==> src/rtl/clip_controller_if.sv <==
// rtl/clip_controller_if.sv - sample memory access bus of the clip recorder
// Registered write/read strobes plus {clip, offset} address.
interface clip_controller_if #(
  parameter int ADDR_WIDTH = 8
) ();
  logic                  mem_we;
  logic                  mem_re;
  logic [ADDR_WIDTH:0]   mem_addr;

  modport master (
    output mem_we,
    output mem_re,
    output mem_addr
  );

  modport slave (
    input mem_we,
    input mem_re,
    input mem_addr
  );
endinterface

==> src/rtl/clip_controller.sv <==
// rtl/clip_controller.sv - clip recorder control: button debounce, IDLE/RECORD/PLAY FSM, memory strobes
// Buttons q_i[4:2] become single-cycle presses; q_i[1:0] pick the write/read clip at operation start.
module clip_controller #(
  parameter int DEBOUNCE_CYCLES = 4,
  parameter int ADDR_WIDTH      = 8
) (
  input  logic                     clk_i,
  input  logic                     rst_ni,
  input  logic [4:0]               q_i,
  input  logic                     sample_tick_i,
  clip_controller_if.master        mem_o,
  output logic [1:0]               state_o,
  output logic                     rec_led_o,
  output logic                     play_led_o,
  output logic [1:0]               clip_valid_o
);

  localparam int CNT_W = (DEBOUNCE_CYCLES > 2) ? $clog2(DEBOUNCE_CYCLES) : 1;
  localparam logic [CNT_W-1:0]      CNT_LAST = CNT_W'(DEBOUNCE_CYCLES - 1);
  localparam logic [ADDR_WIDTH:0]   LEN_FULL = {1'b1, {ADDR_WIDTH{1'b0}}};

  typedef enum logic [1:0] {
    S_IDLE   = 2'b00,
    S_RECORD = 2'b01,
    S_PLAY   = 2'b10
  } state_t;

  // Debounce: bit 2 = soft reset, bit 1 = record, bit 0 = play
  logic [2:0]       raw;
  logic [2:0]       db_q, db_d, db_prev_q, press_q;
  logic [CNT_W-1:0] db_cnt_q [3];
  logic [CNT_W-1:0] db_cnt_d [3];

  assign raw = q_i[4:2];

  always_comb begin
    db_d = db_q;
    for (int i = 0; i < 3; i++) begin
      db_cnt_d[i] = '0;
      if (raw[i] != db_q[i]) begin
        if (db_cnt_q[i] == CNT_LAST) begin
          db_d[i] = ~db_q[i];
        end else begin
          db_cnt_d[i] = db_cnt_q[i] + 1'b1;
        end
      end
    end
  end

  always_ff @(posedge clk_i or negedge rst_ni) begin
    if (!rst_ni) begin
      db_q      <= '0;
      db_prev_q <= '0;
      press_q   <= '0;
      for (int i = 0; i < 3; i++) begin
        db_cnt_q[i] <= '0;
      end
    end else begin
      db_q      <= db_d;
      db_prev_q <= db_q;
      press_q   <= db_q & ~db_prev_q;
      for (int i = 0; i < 3; i++) begin
        db_cnt_q[i] <= db_cnt_d[i];
      end
    end
  end

  logic soft_press, rec_press, play_press;
  assign soft_press = press_q[2];
  assign rec_press  = press_q[1];
  assign play_press = press_q[0];

  state_t                 state_q, state_d;
  logic [ADDR_WIDTH-1:0]  offset_q, offset_d;
  logic [ADDR_WIDTH:0]    len_q [2];
  logic [ADDR_WIDTH:0]    len_d [2];
  logic                   wclip_q, wclip_d, rclip_q, rclip_d;
  logic [1:0]             valid_q, valid_d;
  logic                   we_q, we_d, re_q, re_d;
  logic [ADDR_WIDTH:0]    addr_q, addr_d;
  logic                   rec_led_q, play_led_q;
  logic [ADDR_WIDTH:0]    rec_len;
  logic                   play_last;

  assign rec_len   = len_q[wclip_q] + 1'b1;
  assign play_last = (({1'b0, offset_q} + 1'b1) == len_q[rclip_q]);

  always_comb begin
    state_d  = state_q;
    offset_d = offset_q;
    len_d[0] = len_q[0];
    len_d[1] = len_q[1];
    wclip_d  = wclip_q;
    rclip_d  = rclip_q;
    valid_d  = valid_q;
    we_d     = 1'b0;
    re_d     = 1'b0;
    addr_d   = addr_q;

    if (soft_press) begin
      state_d  = S_IDLE;
      valid_d  = 2'b00;
      len_d[0] = '0;
      len_d[1] = '0;
    end else begin
      unique case (state_q)
        S_IDLE: begin
          if (rec_press) begin
            state_d         = S_RECORD;
            wclip_d         = q_i[1];
            offset_d        = '0;
            len_d[q_i[1]]   = '0;
            valid_d[q_i[1]] = 1'b0;
          end else if (play_press && valid_q[q_i[0]]) begin
            state_d  = S_PLAY;
            rclip_d  = q_i[0];
            offset_d = '0;
          end
        end
        S_RECORD: begin
          if (sample_tick_i) begin
            we_d           = 1'b1;
            addr_d         = {wclip_q, offset_q};
            offset_d       = offset_q + 1'b1;
            len_d[wclip_q] = rec_len;
            if (rec_len == LEN_FULL) begin
              state_d          = S_IDLE;
              valid_d[wclip_q] = 1'b1;
            end
          end
          // A write issued on the stop cycle still counts towards validity
          if (rec_press) begin
            state_d          = S_IDLE;
            valid_d[wclip_q] = sample_tick_i || (len_q[wclip_q] != '0);
          end
        end
        S_PLAY: begin
          if (sample_tick_i) begin
            re_d     = 1'b1;
            addr_d   = {rclip_q, offset_q};
            offset_d = offset_q + 1'b1;
            if (play_last) begin
              state_d = S_IDLE;
            end
          end
          if (play_press) begin
            state_d = S_IDLE;
          end
        end
        default: state_d = S_IDLE;
      endcase
    end
  end

  always_ff @(posedge clk_i or negedge rst_ni) begin
    if (!rst_ni) begin
      state_q    <= S_IDLE;
      offset_q   <= '0;
      len_q[0]   <= '0;
      len_q[1]   <= '0;
      wclip_q    <= 1'b0;
      rclip_q    <= 1'b0;
      valid_q    <= 2'b00;
      we_q       <= 1'b0;
      re_q       <= 1'b0;
      addr_q     <= '0;
      rec_led_q  <= 1'b0;
      play_led_q <= 1'b0;
    end else begin
      state_q    <= state_d;
      offset_q   <= offset_d;
      len_q[0]   <= len_d[0];
      len_q[1]   <= len_d[1];
      wclip_q    <= wclip_d;
      rclip_q    <= rclip_d;
      valid_q    <= valid_d;
      we_q       <= we_d;
      re_q       <= re_d;
      addr_q     <= addr_d;
      rec_led_q  <= (state_d == S_RECORD);
      play_led_q <= (state_d == S_PLAY);
    end
  end

  assign mem_o.mem_we   = we_q;
  assign mem_o.mem_re   = re_q;
  assign mem_o.mem_addr = addr_q;
  assign state_o        = state_q;
  assign rec_led_o      = rec_led_q;
  assign play_led_o     = play_led_q;
  assign clip_valid_o   = valid_q;

endmodule
==> src/flat_wrapper.sv <==
// flat-port wrapper written by rule: the top's interface ports become plain ports
module clip_controller_flat 
#(
  parameter int DEBOUNCE_CYCLES = 4,
  parameter int ADDR_WIDTH      = 8
)
  (clk_i, rst_ni, q_i, sample_tick_i, state_o, rec_led_o, play_led_o, clip_valid_o, mem_o_mem_we, mem_o_mem_re, mem_o_mem_addr);
  clip_controller_if #(.ADDR_WIDTH(ADDR_WIDTH)) mem_o_i ();
  input  logic clk_i;
  input  logic rst_ni;
  input  logic [4:0] q_i;
  input  logic sample_tick_i;
  output logic [1:0] state_o;
  output logic rec_led_o;
  output logic play_led_o;
  output logic [1:0] clip_valid_o;
  output wire logic [$bits(mem_o_i.mem_we)-1:0] mem_o_mem_we;
  output wire logic [$bits(mem_o_i.mem_re)-1:0] mem_o_mem_re;
  output wire logic [$bits(mem_o_i.mem_addr)-1:0] mem_o_mem_addr;
  assign mem_o_mem_we = mem_o_i.mem_we;
  assign mem_o_mem_re = mem_o_i.mem_re;
  assign mem_o_mem_addr = mem_o_i.mem_addr;
  clip_controller #(.DEBOUNCE_CYCLES(DEBOUNCE_CYCLES), .ADDR_WIDTH(ADDR_WIDTH)) u_core (.clk_i(clk_i), .rst_ni(rst_ni), .q_i(q_i), .sample_tick_i(sample_tick_i), .mem_o(mem_o_i), .state_o(state_o), .rec_led_o(rec_led_o), .play_led_o(play_led_o), .clip_valid_o(clip_valid_o));
endmodule
==> config.mk <==
export PLATFORM = ihp-sg13g2
export DESIGN_NAME = clip_controller_flat
export DESIGN_NICKNAME = d
export VERILOG_FILES = /design/src/rtl/clip_controller_if.sv /design/src/rtl/clip_controller.sv /design/src/flat_wrapper.sv
export SDC_FILE = /design/constraint.sdc
export NUM_CORES = 1
export LEC_CHECK = 0
export BUFFER_PORTS_ARGS = -buffer_cell sg13g2_buf_2
export CAP_MARGIN = 0
export CELL_PAD_IN_SITES_DETAIL_PLACEMENT = 1
export CELL_PAD_IN_SITES_GLOBAL_PLACEMENT = 2
export CORE_UTILIZATION = 45
export CTS_BUF_LIST = sg13g2_buf_4 sg13g2_buf_8
export CTS_CLUSTER_DIAMETER = 200
export CTS_CLUSTER_SIZE = 8
export DETAILED_ROUTE_END_ITERATION = 12
export PLACE_DENSITY = 0.93
export SLEW_MARGIN = 20
export SYNTH_ARGS = -nofsm -noshare
export SYNTH_HDL_FRONTEND = slang
export SYNTH_SLANG_ARGS = --single-unit
==> constraint.sdc <==
create_clock -name clk_i -period 2.8 [get_ports clk_i]
set_input_delay 0.28 -clock clk_i [delete_from_list [all_inputs] [get_ports clk_i]]
set_output_delay 0.28 -clock clk_i [all_outputs]
set_load 0.1 [all_outputs]
After elaboration in Yosys (flattened, before gate mapping)
Cells that the tools add are included.
W data, S select, Z words.
{"block": "totals", "register_bits": 60, "wordCells": 148, "out_inout_bits": 17}
{"block": "op_classes", "reduce_logical": 21, "magnitude_cmp": 10, "n_eq_ne": 18, "add_sub_neg": 6, "bitwise": 15, "muxes": 58}
{"op": "$mux W9", "n": 10}
{"op": "$mux W18", "n": 3}
{"op": "$mux W2", "n": 22}
{"op": "$pmux W18 S2", "n": 1}
{"op": "$mux W8", "n": 3}
{"op": "$and A18 B18 Y18", "n": 1}
{"op": "$bwmux W18", "n": 1}
{"op": "$demux W9 S1", "n": 2}
{"op": "$not A18 Y18", "n": 1}
{"op": "$pmux W9 S2", "n": 1}
{"op": "$pmux W8 S2", "n": 1}
{"op": "$reduce_and A4 Y1", "n": 3}
{"op": "$eq A2 B2 Y1 const B", "n": 5}
{"op": "$add A8 B1 Y9 const B", "n": 1}
{"op": "$add A9 B1 Y9 const B", "n": 1}
{"op": "$eq A9 B9 Y1", "n": 1}
{"op": "$eq A9 B9 Y1 const B", "n": 1}
{"op": "$mux W1", "n": 9}
{"op": "$reduce_bool A9 Y1", "n": 1}
{"op": "$add A8 B1 Y8 const B", "n": 1}
{"op": "$reduce_and A2 Y1", "n": 4}
{"op": "$add A2 B1 Y2 const B", "n": 3}
{"op": "$ge A2 B2 Y1 const B", "n": 3}
{"op": "$lt A1 B2 Y1 const B", "n": 3}
{"op": "other kinds (26)", "n": 46}

Longest topological paths before layout
Gate-level depths: netlist of run 1.
{"block": "depth", "word_depth": 14, "depth_mapped": 9, "mapped_depth_nobuf": 6}

Worst setup path after synthesis of run 1
OpenSTA, ideal clock, no wires.
{"block": "synth_timing", "kind": "flip-flop to flip-flop", "from": "register u_core.play_led_o (netlist name)", "to": "register u_core.len_q[7] (netlist bit)", "synth_period_minus_slack_ns": 1.571, "path_buffers": 3, "t_arrival_ns": 1.454, "required_ns": 2.683, "setup_time_ns": 0.117, "path_slack_ns": 1.229, "stages_incl_launch_ff": 9, "path_cell_list": "dfrbpq_1 > buf_2 > nand2b_1 > buf_2 > mux2_1 > o21ai_1 > buf_1 > a21o_1 > a21o_1"}
{"element": "to (decl)", "line": "clip_controller.sv:75", "rtl": "logic [ADDR_WIDTH:0] len_q [2];"}

Final worst setup path of run 1
{"block": "layout_timing", "from": "register u_core.wclip_q", "to": "register u_core.valid_q[0] (netlist: u_core.clip_valid_o[0])"}
{"block": "layout_between", "elab_chain_len": 14, "elab_cells_between_ends": 22}
{"element": "from (decl)", "line": "clip_controller.sv:77", "rtl": "logic wclip_q, wclip_d, rclip_q, rclip_d;"}
{"element": "from (signal assigned)", "line": "clip_controller.sv:174", "rtl": "wclip_q <= wclip_d;"}
{"element": "$not A1 Y2 (not written as such)", "line": "clip_controller.sv:85, clip_controller.sv:134"}
{"element": "$mux W9 (not written as such) (3 in a row)", "line": "clip_controller.sv:85, clip_controller.sv:134"}
{"element": "$add A9 B1 Y9", "line": "clip_controller.sv:85", "rtl": "assign rec_len = len_q[wclip_q] + 1'b1;"}
{"element": "$eq A9 B9 Y1", "line": "clip_controller.sv:126", "rtl": "if (rec_len == LEN_FULL) begin"}
{"element": "$mux W2", "line": "clip_controller.sv:126"}
{"element": "$mux W2", "line": "clip_controller.sv:121", "rtl": "if (sample_tick_i) begin"}
{"element": "$mux W2", "line": "clip_controller.sv:106", "rtl": "unique case (state_q)"}
{"element": "$mux W2", "line": "clip_controller.sv:100", "rtl": "if (soft_press) begin"}
{"element": "$bwmux W2", "line": "clip_controller.sv:134", "rtl": "valid_d[wclip_q] = sample_tick_i || (len_q[wclip_q] != '0);"}
{"element": "$mux W2 *", "line": "clip_controller.sv:132", "rtl": "if (rec_press) begin"}
{"element": "$pmux W2 S2 *", "line": "clip_controller.sv:106"}
{"element": "$mux W2 *", "line": "clip_controller.sv:100"}
{"element": "to (signal assigned)", "line": "clip_controller.sv:176", "rtl": "valid_q <= valid_d;"}
{"element": "to (decl)", "line": "clip_controller.sv:78", "rtl": "logic [1:0] valid_q, valid_d;"}
Mark *: on every way between the ends. The rest lies on a longest branch, timed or not. The select of a mux whose other input is x is not followed.
A chain may end at the register's enable or synchronous reset.

==> results.py, run 1 <==
metrics = {
    "logic_synthesis": {
        "synthFlopType": "dfrbpq_1",
        "synth_most_common_cell": "dfrbpq_1",
        "yosysTopAreaCellShare": 0.499,
        "ys_top_cells_by_area": "dfrbpq_1, mux2_1, o21ai_1",
        "synthTopCellsByCount": "dfrbpq_1, o21ai_1, nor2_1, mux2_1, nand2_1",
        "syn_area_per_cell_sq_um": 17.3,
        "synthDistinctLibCells": 32,
        "synth_top_area_cell": "dfrbpq_1",
        "yosysSeqAreaShare": 0.499,
        "synth-seq-cells": 58,
        "ys.warnings.count": 1,
        "synth_cells": 329,
        "syn-num-nets": 337,
        "syn_area_sq_mm": 0.00569,
    },
    "placement": {
        "placed_cells": 355,
        "place_congestion": 0.481,
        "hpwl_microns": 8100,
        "portBuffers": 24,
        "place_area_sq_mm": 0.00586,
    },
    "sta": {
        "rsz0062_at_grt": "false",
        "drv_slew": 0,
        "fanout_violations": 1,
        "setup_tns_ns": 0,
        "finalSetupViolCount": 0,
        "skew_ns": 0.00479,
        "max-slew-margin-rel": 0.779,
        "fmaxAchievable_ghz": 0.654,
        "hold_violations": 0,
        "worst_slew_pin_slew_ns": 0.553,
        "finalCritPeriodShare": 0.546,
        "finalCriticalPeriod_ns": 1.53,
    },
    "setup_path": {
        "crit_path_max_fanout": 8,
        "crit_start": "u_core.wclip_q$_DFFE_PN0P_",
        "startpoint_type": "register",
        "ff2ff_setup_slack_ns": 1.27,
        "required_ns": 2.99,
        "critPathKind": "reg -> reg",
        "cp-end-kind": "register",
        "arrival_ns": 1.71,
        "r2r-start": "u_core.wclip_q$_DFFE_PN0P_",
    },
    "die": {
        "die_w_microns": 147,
        "die_y_microns": 147,
        "ios": 25,
        "initial_utilization": 0.464,
        "rows": 29,
        "n_tap_cell": 0,
        "dieArea_sq_mm": 0.0218,
        "core-area_sq_mm": 0.0123,
    },
    "global_route": {
        "antenna_found_initial": 0,
        "grt_pass1_vias": 2737,
        "overflow": 0,
        "grt_pass1_wl_microns": 18000,
        "grt_max_degree": 17,
        "grt_use_total": 0.0747,
    },
    "status": {
        "status": "finished with violations",
        "violations": "fanout limit",
    },
    "final_layout": {
        "nets": 382,
        "antenna-diode-count": 0,
        "syn2layout_area_growth_pct": 10.4,
        "drive_above_1_share": 0.122,
        "instances_no_fill": 378,
        "fin_area_sq_mm": 0.00629,
    },
    "min_path": {
        "hp-class": "in -> reg",
        "min_from": "q_i[3]",
    },
    "clocking": {
        "htreeDepth": 4,
        "clk_latency_ns": 0.33,
        "cts.repair.resized": 0,
        "cts.sinks": 58,
        "cts_root_buf": "buf_4",
        "cts_tree": "done",
        "cts_setup_buffers": 0,
        "clock_path_buffers": 2,
        "cts_made_buffers": 17,
        "hold_buffers": 0,
        "clk_pin_slew_ns": 0.03,
    },
    "route": {
        "drtIter0Drc": 153,
        "drtPass1Iterations": 4,
        "drt-total-wl_microns": 11000,
        "routedWlPerCell_microns": 29.1,
        "vias": 2520,
        "vias_per_cell": 6.67,
        "postRouteAntennaNets": 0,
        "route.detailed.drc": 0,
    },
    "power_and_ir_drop": {
        "p_leak_nw": 372,
        "ir_drop_uv": 6670,
        "power_density_mw_per_mm2": 481,
    },
    "job": {
        "drv_cap": 0,
    },
}
## per-layer routing
metal / GRT usage / routed length [microns] / vias up
Metal1: - / - / 1288
Metal2: 0.195 / 5790 / 1159
Metal3: 0.110 / 4600 / 69
Metal4: 0.00382 / 592 / 4
Metal5: 0 / 35 / -
## sequential cells by signal, indices dropped and copies added, names as in the netlist
name and cells:
u_core.wclip_q 1, u_core.db_cnt_q 6, u_core.db_q 3, u_core.press_q 3, u_core.rclip_q 1, u_core.db_prev_q 3, u_core.offset_q 8, u_core.mem_o.mem_addr 9
u_core.play_led_o 1, u_core.mem_o.mem_we 1, u_core.mem_o.mem_re 1, u_core.len_q 18, u_core.clip_valid_o 2, u_core.rec_led_o 1
## cells by family (layout without fill, tap and decap cells)
logic type                after synthesis  count (layout)  share of synthesized area
AOI/OAI and AO/OA                      81              81                      0.140
xor gates and xnor gates               18              18                     0.0459
buffers and inverters                  29              78                     0.0456
DFF                                    58              58                      0.499
muxes                                  31              31                     0.0988
and+or+nand+nor                       112             112                      0.171
## critical path, stage by stage, from the launching register on
cell      delay (ns)
dfrbpq_1        0.26
buf_1           0.18
inv_4           0.07
mux2_1          0.23
nor3_2          0.23
a21oi_1         0.16
nand2b_1        0.12
a221oi_1        0.13
## cell type report
cell class	instances	area, sq um
fill	819	5970
sequential	58	2840
multi-input combinational	242	2590
clock buffer	17	392
timing repair buffer	42	350
inverter	13	76.2
clock inverter	6	32.7
## through the flow
step / util / hold WS [ns] / worst slack [ns] / power, W
5_1_grt: 0.513 / 0.128 / 1.10 / 0.00318
6_report: 0.513 / 0.158 / 1.27 / 0.00302
4_1_cts: 0.513 / 0.144 / 1.27 / 0.00304
3_5_place_dp: 0.478 / 0.220 / 1.29 / 0.00235
3_3_place_gp: 0.478 / 0.218 / 1.30 / 0.00231
2_1_floorplan: - / 0.214 / 1.23 / 0.00213
## placed cells by master (no fill, tap or decap), types with 10 or more instances in the layout
cell | Yosys | final
mux2_1 | 31 | 31
a21oi_1 | 26 | 26
buf_2 | 6 | 25
o21ai_1 | 40 | 40
xnor2_1 | 13 | 13
dfrbpq_1 | 58 | 58
nand3_1 | 12 | 12
a21o_1 | 10 | 10
nor2_1 | 32 | 32
nand2_1 | 27 | 27
buf_8 | 3 | 16
buf_1 | 6 | 17
inv_1 | 12 | 18
## report_power, final
part	internal, W	switching (W)
Clock	0.000436	0.000254
Sequential	0.00138	0.000116
Combinational	0.000281	0.000550
Total	0.00210	0.000919
## worst paths after layout
kind / cells after the start / end
max reg2reg: 7 / u_core.clip_valid_o[0]$_DFFE_PN0P_
min: 2 / u_core.db_q[1]$_DFFE_PN0P_
max in group asynchronous: 4 / u_core.len_q[16]$_DFFE_PN0P_
max: 7 / u_core.clip_valid_o[0]$_DFFE_PN0P_
min reg2reg: 1 / u_core.press_q[0]$_DFF_PN0_
min in group asynchronous: 1 / u_core.offset_q[1]$_DFFE_PN0P_
No activity file was read; power rests on OpenSTA's default activity.
==> run 2: changes to the inputs <==
--- a/config.mk
+++ b/config.mk
@@ -5,16 +5,17 @@
 export SDC_FILE = /design/constraint.sdc
 export NUM_CORES = 1
 export LEC_CHECK = 0
+export ABC_AREA = 1
 export BUFFER_PORTS_ARGS = -buffer_cell sg13g2_buf_2
 export CAP_MARGIN = 0
 export CELL_PAD_IN_SITES_DETAIL_PLACEMENT = 1
 export CELL_PAD_IN_SITES_GLOBAL_PLACEMENT = 2
-export CORE_UTILIZATION = 45
+export CORE_UTILIZATION = 36
 export CTS_BUF_LIST = sg13g2_buf_4 sg13g2_buf_8
 export CTS_CLUSTER_DIAMETER = 200
 export CTS_CLUSTER_SIZE = 8
 export DETAILED_ROUTE_END_ITERATION = 12
-export PLACE_DENSITY = 0.93
+export PLACE_DENSITY = 0.84
 export SLEW_MARGIN = 20
 export SYNTH_ARGS = -nofsm -noshare
 export SYNTH_HDL_FRONTEND = slang
==> constraint.sdc (replaced) <==
create_clock -name clk_i -period 1.4 [get_ports clk_i]
set_input_delay 0.14 -clock clk_i [delete_from_list [all_inputs] [get_ports clk_i]]
set_output_delay 0.14 -clock clk_i [all_outputs]
set_load 0.1 [all_outputs]
==> results.py, run 2 <==
metrics = {
    "setup_path": {
        "startpoint_type": "register",
        "cpPeakStageDelay_ns": 0.20,
        "crit_path_max_fanout": 8,
        "path_buf_inv": 2,
        "crit_chain": "buf_8 -> inv_8 -> nand2_2 -> nand2_2 -> nand2_2 -> nor3_2 -> nand4_1 -> nor3_2 -> nand3_1 -> nand2_1 -> nand2_1 -> nand2_1",
        "cp-end-kind": "register",
        "crit_slowest_cell": "dfrbpq_2",
        "path_delay_family": "simple AND/OR/NAND/NOR gates",
        "required_ns": 1.61,
        "critPathKind": "reg -> reg",
        "arrival_ns": 1.53,
    },
    "die": {
        "core-area_sq_mm": 0.0149,
        "rows": 32,
        "initial_utilization": 0.369,
        "dieArea_sq_mm": 0.0251,
        "n_tap_cell": 0,
        "die_y_microns": 158,
        "die_w_microns": 158,
        "ios": 25,
    },
    "sta": {
        "finalCriticalPeriod_ns": 1.32,
        "max-slew-margin-rel": 0.893,
        "hold_violations": 0,
        "skew_ns": 0.00403,
        "finalCritPeriodShare": 0.944,
        "worst_slew_pin_slew_ns": 0.269,
        "drv_slew": 0,
        "rsz0062_at_grt": "true",
        "fanout_violations": 1,
        "fmaxAchievable_ghz": 0.756,
        "finalSetupViolCount": 0,
        "whs_ns": 0.0147,
    },
    "power_and_ir_drop": {
        "comb_power_share": 0.347,
        "ir_drop_uv": 21600,
        "p_leak_nw": 503,
        "clockPowerShare": 0.202,
        "power_w": 0.00697,
        "switchingPower_w": 0.00243,
        "p_seq_frac": 0.451,
        "p_int_w": 0.00454,
        "swShare": 0.348,
        "power_density_mw_per_mm2": 1060,
    },
    "placement": {
        "hpwl_microns": 8530,
        "portBuffers": 24,
        "place_congestion": 0.453,
        "placed_cells": 422,
    },
    "route": {
        "wl_metal3_microns": 4730,
        "vias_per_cell": 5.73,
        "postRouteAntennaNets": 0,
        "routedWlPerCell_microns": 24.3,
        "drtPass1Iterations": 4,
        "route.detailed.drc": 0,
        "metal4_length_microns": 147,
        "drt-total-wl_microns": 11400,
        "drtIter0Drc": 110,
        "wl_metal2_microns": 6480,
        "vias": 2676,
    },
    "status": {
        "status": "finished with violations",
        "violations": "fanout limit",
    },
    "logic_synthesis": {
        "syn_area_sq_mm": 0.00549,
        "synth_top_area_cell": "dfrbpq_1",
        "synth_most_common_cell": "nand2_1",
        "synthDistinctLibCells": 28,
        "yosysTopAreaCellShare": 0.518,
        "ys_top_cells_by_area": "dfrbpq_1, nand2_1, o21ai_1",
        "syn-num-nets": 377,
        "yosysSeqAreaShare": 0.518,
        "synthFlopType": "dfrbpq_1",
        "syn_area_per_cell_sq_um": 14.9,
        "synthTopCellsByCount": "nand2_1, dfrbpq_1, inv_1, o21ai_1, nor2_1",
        "synth_cells": 369,
        "synth-seq-cells": 58,
        "ys.warnings.count": 1,
    },
    "final_layout": {
        "antenna-diode-count": 0,
        "syn2layout_area_growth_pct": 20.1,
        "final_cell_mix": "inv_1, nand2_1, dfrbpq_1",
        "largest-register": "u_core.len_q",
        "largest_reg_flops": 18,
        "final_common_cell": "inv_1",
        "nets": 463,
        "postLayoutCoreUtil": 0.443,
        "drive_above_1_share": 0.167,
        "instances_no_fill": 467,
    },
    "global_route": {
        "antenna_found_initial": 0,
        "grt_pass1_wl_microns": 18100,
        "overflow": 0,
        "grt_pass1_vias": 2805,
        "grt_max_degree": 17,
        "grt_use_total": 0.0633,
    },
    "clocking": {
        "clock_path_buffers": 2,
        "cts_tree": "done",
        "cts_root_buf": "buf_4",
        "clk_latency_ns": 0.33,
        "cts.sinks": 58,
        "cts_made_buffers": 17,
        "clk_pin_slew_ns": 0.03,
        "htreeDepth": 4,
    },
    "job": {
        "drv_cap": 0,
    },
    "min_path": {
        "hp-class": "in -> reg",
    },
}
-- run 2: tightest hold or removal path, stage by stage --
cell,delay (ns)
buf_2,0.06
inv_1,0.04
o21ai_1,0.06
-- run 2: path summary, 6_finish.rpt --
check,start,endpoint,depth (start not counted),slack [ns]
setup / recovery,u_core.wclip_q$_DFFE_PN0P_,u_core.clip_valid_o[0]$_DFFE_PN0P_,12,0.08
hold / removal,q_i[1],u_core.wclip_q$_DFFE_PN0P_,3,0.01
setup reg to reg,u_core.wclip_q$_DFFE_PN0P_,u_core.clip_valid_o[0]$_DFFE_PN0P_,12,0.08
hold reg to reg,u_core.db_prev_q[0]$_DFF_PN0_,u_core.press_q[0]$_DFF_PN0_,1,0.23
max in group asynchronous,rst_ni,u_core.len_q[15]$_DFFE_PN0P_,3,0.89
min in group asynchronous,rst_ni,u_core.offset_q[7]$_DFFE_PN0P_,2,0.18
-- run 2: cell families (layout without fill, tap and decap cells) --
| kind of cell | Yosys count | in the layout | share of synthesized area |
|---|---|---|---|
| simple gates | 157 | 157 | 0.235 |
| compound gates | 68 | 68 | 0.114 |
| buf+inv | 67 | 165 | 0.0794 |
| flops | 58 | 58 | 0.518 |
| xor+xnor | 14 | 14 | 0.0370 |
| mux | 5 | 5 | 0.0165 |
-- run 2: per-layer routing --
layer	vias up	GRT usage	share of wire
Metal1	1408	-	-
Metal2	1240	0.164	0.57
Metal3	28	0.0972	0.42
Metal4	0	0	0.013
Metal5	-	0	0
-- run 2: timing repair --
action	in CTS	in global routing
endpoints found under the hold margin	1	2
hold buffers	1	2
setup endpoints to repair	0	19
setup buffers	0	11
gates resized for setup	0	13
-- run 2: final cells by class --
cell class / instances / area, sq um
Sequential cell: 58 / 2850
Fill cell: 1085 / 8270
Inverter: 60 / 345
Timing Repair Buffer: 74 / 688
Multi-Input combinational cell: 244 / 2240
Clock inverter: 14 / 76.2
Clock buffer: 17 / 392
-- run 2: power groups by stage --
| stage | logic, W | registers [W] | clock network, W |
|---|---|---|---|
| 2_1_floorplan | 0.00119 | 0.00364 | 0 |
| 3_3_place_gp | 0.00227 | 0.00315 | 0 |
| 3_5_place_dp | 0.00231 | 0.00317 | 0 |
| 4_1_cts | 0.00232 | 0.00315 | 0.00144 |
| 5_1_grt | 0.00265 | 0.00319 | 0.00152 |
| 6_report | 0.00242 | 0.00315 | 0.00141 |
-- run 2: stage by stage --
stage / worst slack [ns] / TNS, ns / area, sq um
finish: 0.0781 / 0 / 6590
detailed placement: 0.0660 / 0 / 5910
global route: -0.0579 / -0.111 / 6590
global placement: 0.0889 / 0 / 5910
floorplan: 0.0301 / 0 / 5490
CTS: 0.0503 / 0 / 6390
==> run 3: changes to the inputs <==
--- a/config.mk
+++ b/config.mk
@@ -15,6 +15,7 @@
 export CTS_CLUSTER_DIAMETER = 200
 export CTS_CLUSTER_SIZE = 8
 export DETAILED_ROUTE_END_ITERATION = 12
+export MAX_ROUTING_LAYER = Metal4
 export PLACE_DENSITY = 0.84
 export SLEW_MARGIN = 20
 export SYNTH_ARGS = -nofsm -noshare
==> results.py, run 3 (synthesis gave the netlist of run 2 again) <==
metrics = {
    "route": {
        "vias": 2668,
        "routedWlPerCell_microns": 24.3,
        "drtIter0Drc": 96,
        "drtPass1Iterations": 4,
        "vias_per_cell": 5.71,
        "route.detailed.drc": 0,
        "drt-total-wl_microns": 11300,
        "postRouteAntennaNets": 0,
    },
    "sta": {
        "hold_violations": 0,
        "fmaxAchievable_ghz": 0.752,
        "worst_slew_pin_slew_ns": 0.274,
        "drv_slew": 0,
        "finalWorstSetupSlack_ns": 0.0695,
        "skew_ns": 0.00457,
        "max-slew-margin-rel": 0.891,
        "setup_tns_ns": 0,
        "finalCritPeriodShare": 0.950,
        "finalCriticalPeriod_ns": 1.33,
        "fanout_violations": 1,
        "finalSetupViolCount": 0,
        "rsz0062_at_grt": "true",
    },
    "power_and_ir_drop": {
        "power_density_mw_per_mm2": 1050,
        "p_seq_frac": 0.452,
        "ir_drop_uv": 21100,
        "comb_power_share": 0.345,
        "swShare": 0.348,
        "p_leak_nw": 502,
        "clockPowerShare": 0.203,
        "switchingPower_w": 0.00243,
        "p_int_w": 0.00454,
    },
    "setup_path": {
        "crit_slowest_cell": "nor3_2",
        "crit_chain": "buf_8 -> inv_8 -> nand2_2 -> nand2_2 -> nand2_2 -> nor3_2 -> nand4_1 -> nor3_2 -> nand3_1 -> nand2_1 -> nand2_1 -> nand2_1",
        "arrival_ns": 1.55,
        "path_buf_inv": 2,
        "ff2ff_setup_slack_ns": 0.07,
        "critPathKind": "reg -> reg",
        "path_delay_family": "simple AND/OR/NAND/NOR gates",
        "crit_path_max_fanout": 8,
        "cpPeakStageDelay_ns": 0.20,
        "startpoint_type": "register",
        "required_ns": 1.62,
        "cp-end-kind": "register",
    },
    "die": {
        "die_y_microns": 158,
        "n_tap_cell": 0,
        "die_w_microns": 158,
        "initial_utilization": 0.369,
        "ios": 25,
        "rows": 32,
        "dieArea_sq_mm": 0.0251,
        "core-area_sq_mm": 0.0149,
    },
    "final_layout": {
        "final_common_cell": "inv_1",
        "antenna-diode-count": 0,
        "nets": 463,
        "n_fill_cell": 1086,
        "fin_area_sq_mm": 0.00662,
        "largest-register": "u_core.len_q",
        "drive_above_1_share": 0.173,
        "final_cell_mix": "inv_1, nand2_1, dfrbpq_1",
        "instances_no_fill": 467,
        "largest_reg_flops": 18,
        "syn2layout_area_growth_pct": 20.6,
    },
    "clocking": {
        "clk_latency_ns": 0.33,
        "htreeDepth": 4,
        "cts.sinks": 58,
        "cts_root_buf": "buf_4",
        "cts_tree": "done",
        "clock_path_buffers": 2,
        "clk_pin_slew_ns": 0.03,
        "cts_made_buffers": 17,
    },
    "global_route": {
        "grt_max_degree": 17,
        "antenna_found_initial": 0,
        "grt_pass1_vias": 2826,
        "overflow": 0,
        "grt_use_total": 0.0881,
        "grt_pass1_wl_microns": 18100,
    },
    "status": {
        "status": "finished with violations",
        "violations": "fanout limit",
    },
    "placement": {
        "place_congestion": 0.558,
        "hpwl_microns": 8530,
        "placed_cells": 422,
        "place_area_sq_mm": 0.00591,
        "portBuffers": 24,
        "preCtsSetupSlack_ns": 0.0660,
    },
    "job": {
        "drv_cap": 0,
    },
    "min_path": {
        "hp-class": "in -> reg",
    },
}
run 3: changes by cell type in the layout (fill, tap and decap cells not counted):
cell | before | now
nand2_1 | 68 | 66
dlygate4sd3_1 | 3 | 4
buf_1 | 38 | 36
buf_4 | 2 | 3
nand2_2 | 7 | 9
run 3: path summary, 6_finish.rpt:
| kind | start | endpoint | cells after the start |
|---|---|---|---|
| max in group asynchronous | rst_ni | u_core.len_q[15]$_DFFE_PN0P_ | 3 |
| hold reg to reg | u_core.db_prev_q[0]$_DFF_PN0_ | u_core.press_q[0]$_DFF_PN0_ | 1 |
| min in group asynchronous | rst_ni | u_core.offset_q[7]$_DFFE_PN0P_ | 2 |
| hold / removal | q_i[1] | u_core.wclip_q$_DFFE_PN0P_ | 3 |
| setup reg to reg | u_core.wclip_q$_DFFE_PN0P_ | u_core.clip_valid_o[0]$_DFFE_PN0P_ | 12 |
| setup / recovery | u_core.wclip_q$_DFFE_PN0P_ | u_core.clip_valid_o[0]$_DFFE_PN0P_ | 12 |
run 3: repair_timing:
action | CTS | global route
hold endpoints to repair | 1 | 3
hold buffers | 1 | 3
setup buffers | 0 | 10
gates resized for setup | 0 | 15
endpoints found under the setup margin | 0 | 18
run 3: worst min-delay path, delay by kind of cell:
| family | cells | cell delay, ns |
|---|---|---|
| compound gates | 1 | 0.06 |
| buf+inv | 2 | 0.10 |
run 3: stage by stage:
stage	hold slack, ns	total power, W	utilization
after floorplan	0.214	0.00483	-
after global placement	0.215	0.00542	0.397
after detailed placement	0.224	0.00548	0.397
after CTS	0.000926	0.00691	0.430
after global routing	0.00529	0.00735	0.445
final	0.0103	0.00696	0.445
run 3: layout make-up:
type,count,area (sq um),share of cell area
sequential,58,2850,0.431
multi-input combinational,244,2250,0.340
clock buffer,17,392,0.0592
timing repair buffer,74,704,0.106
inverter,60,345,0.0521
clock inverter,14,76.2,0.0115
run 3: routing by layer:
layer   vias to the layer above  GRT usage  wire length (microns)
Metal4                        0          0                    126
Metal5                        -          -                      0
Metal3                       26     0.0964                   4690
Metal1                     1408          -                      -
Metal2                     1234      0.165                   6530
run 3: power by group through the flow:
stage | logic [W] | clock network, W | registers [W]
after floorplan | 0.00119 | 0 | 0.00364
after global placement | 0.00227 | 0 | 0.00315
after detailed placement | 0.00231 | 0 | 0.00317
after CTS | 0.00232 | 0.00144 | 0.00315
after global routing | 0.00264 | 0.00152 | 0.00319
final | 0.00240 | 0.00142 | 0.00314
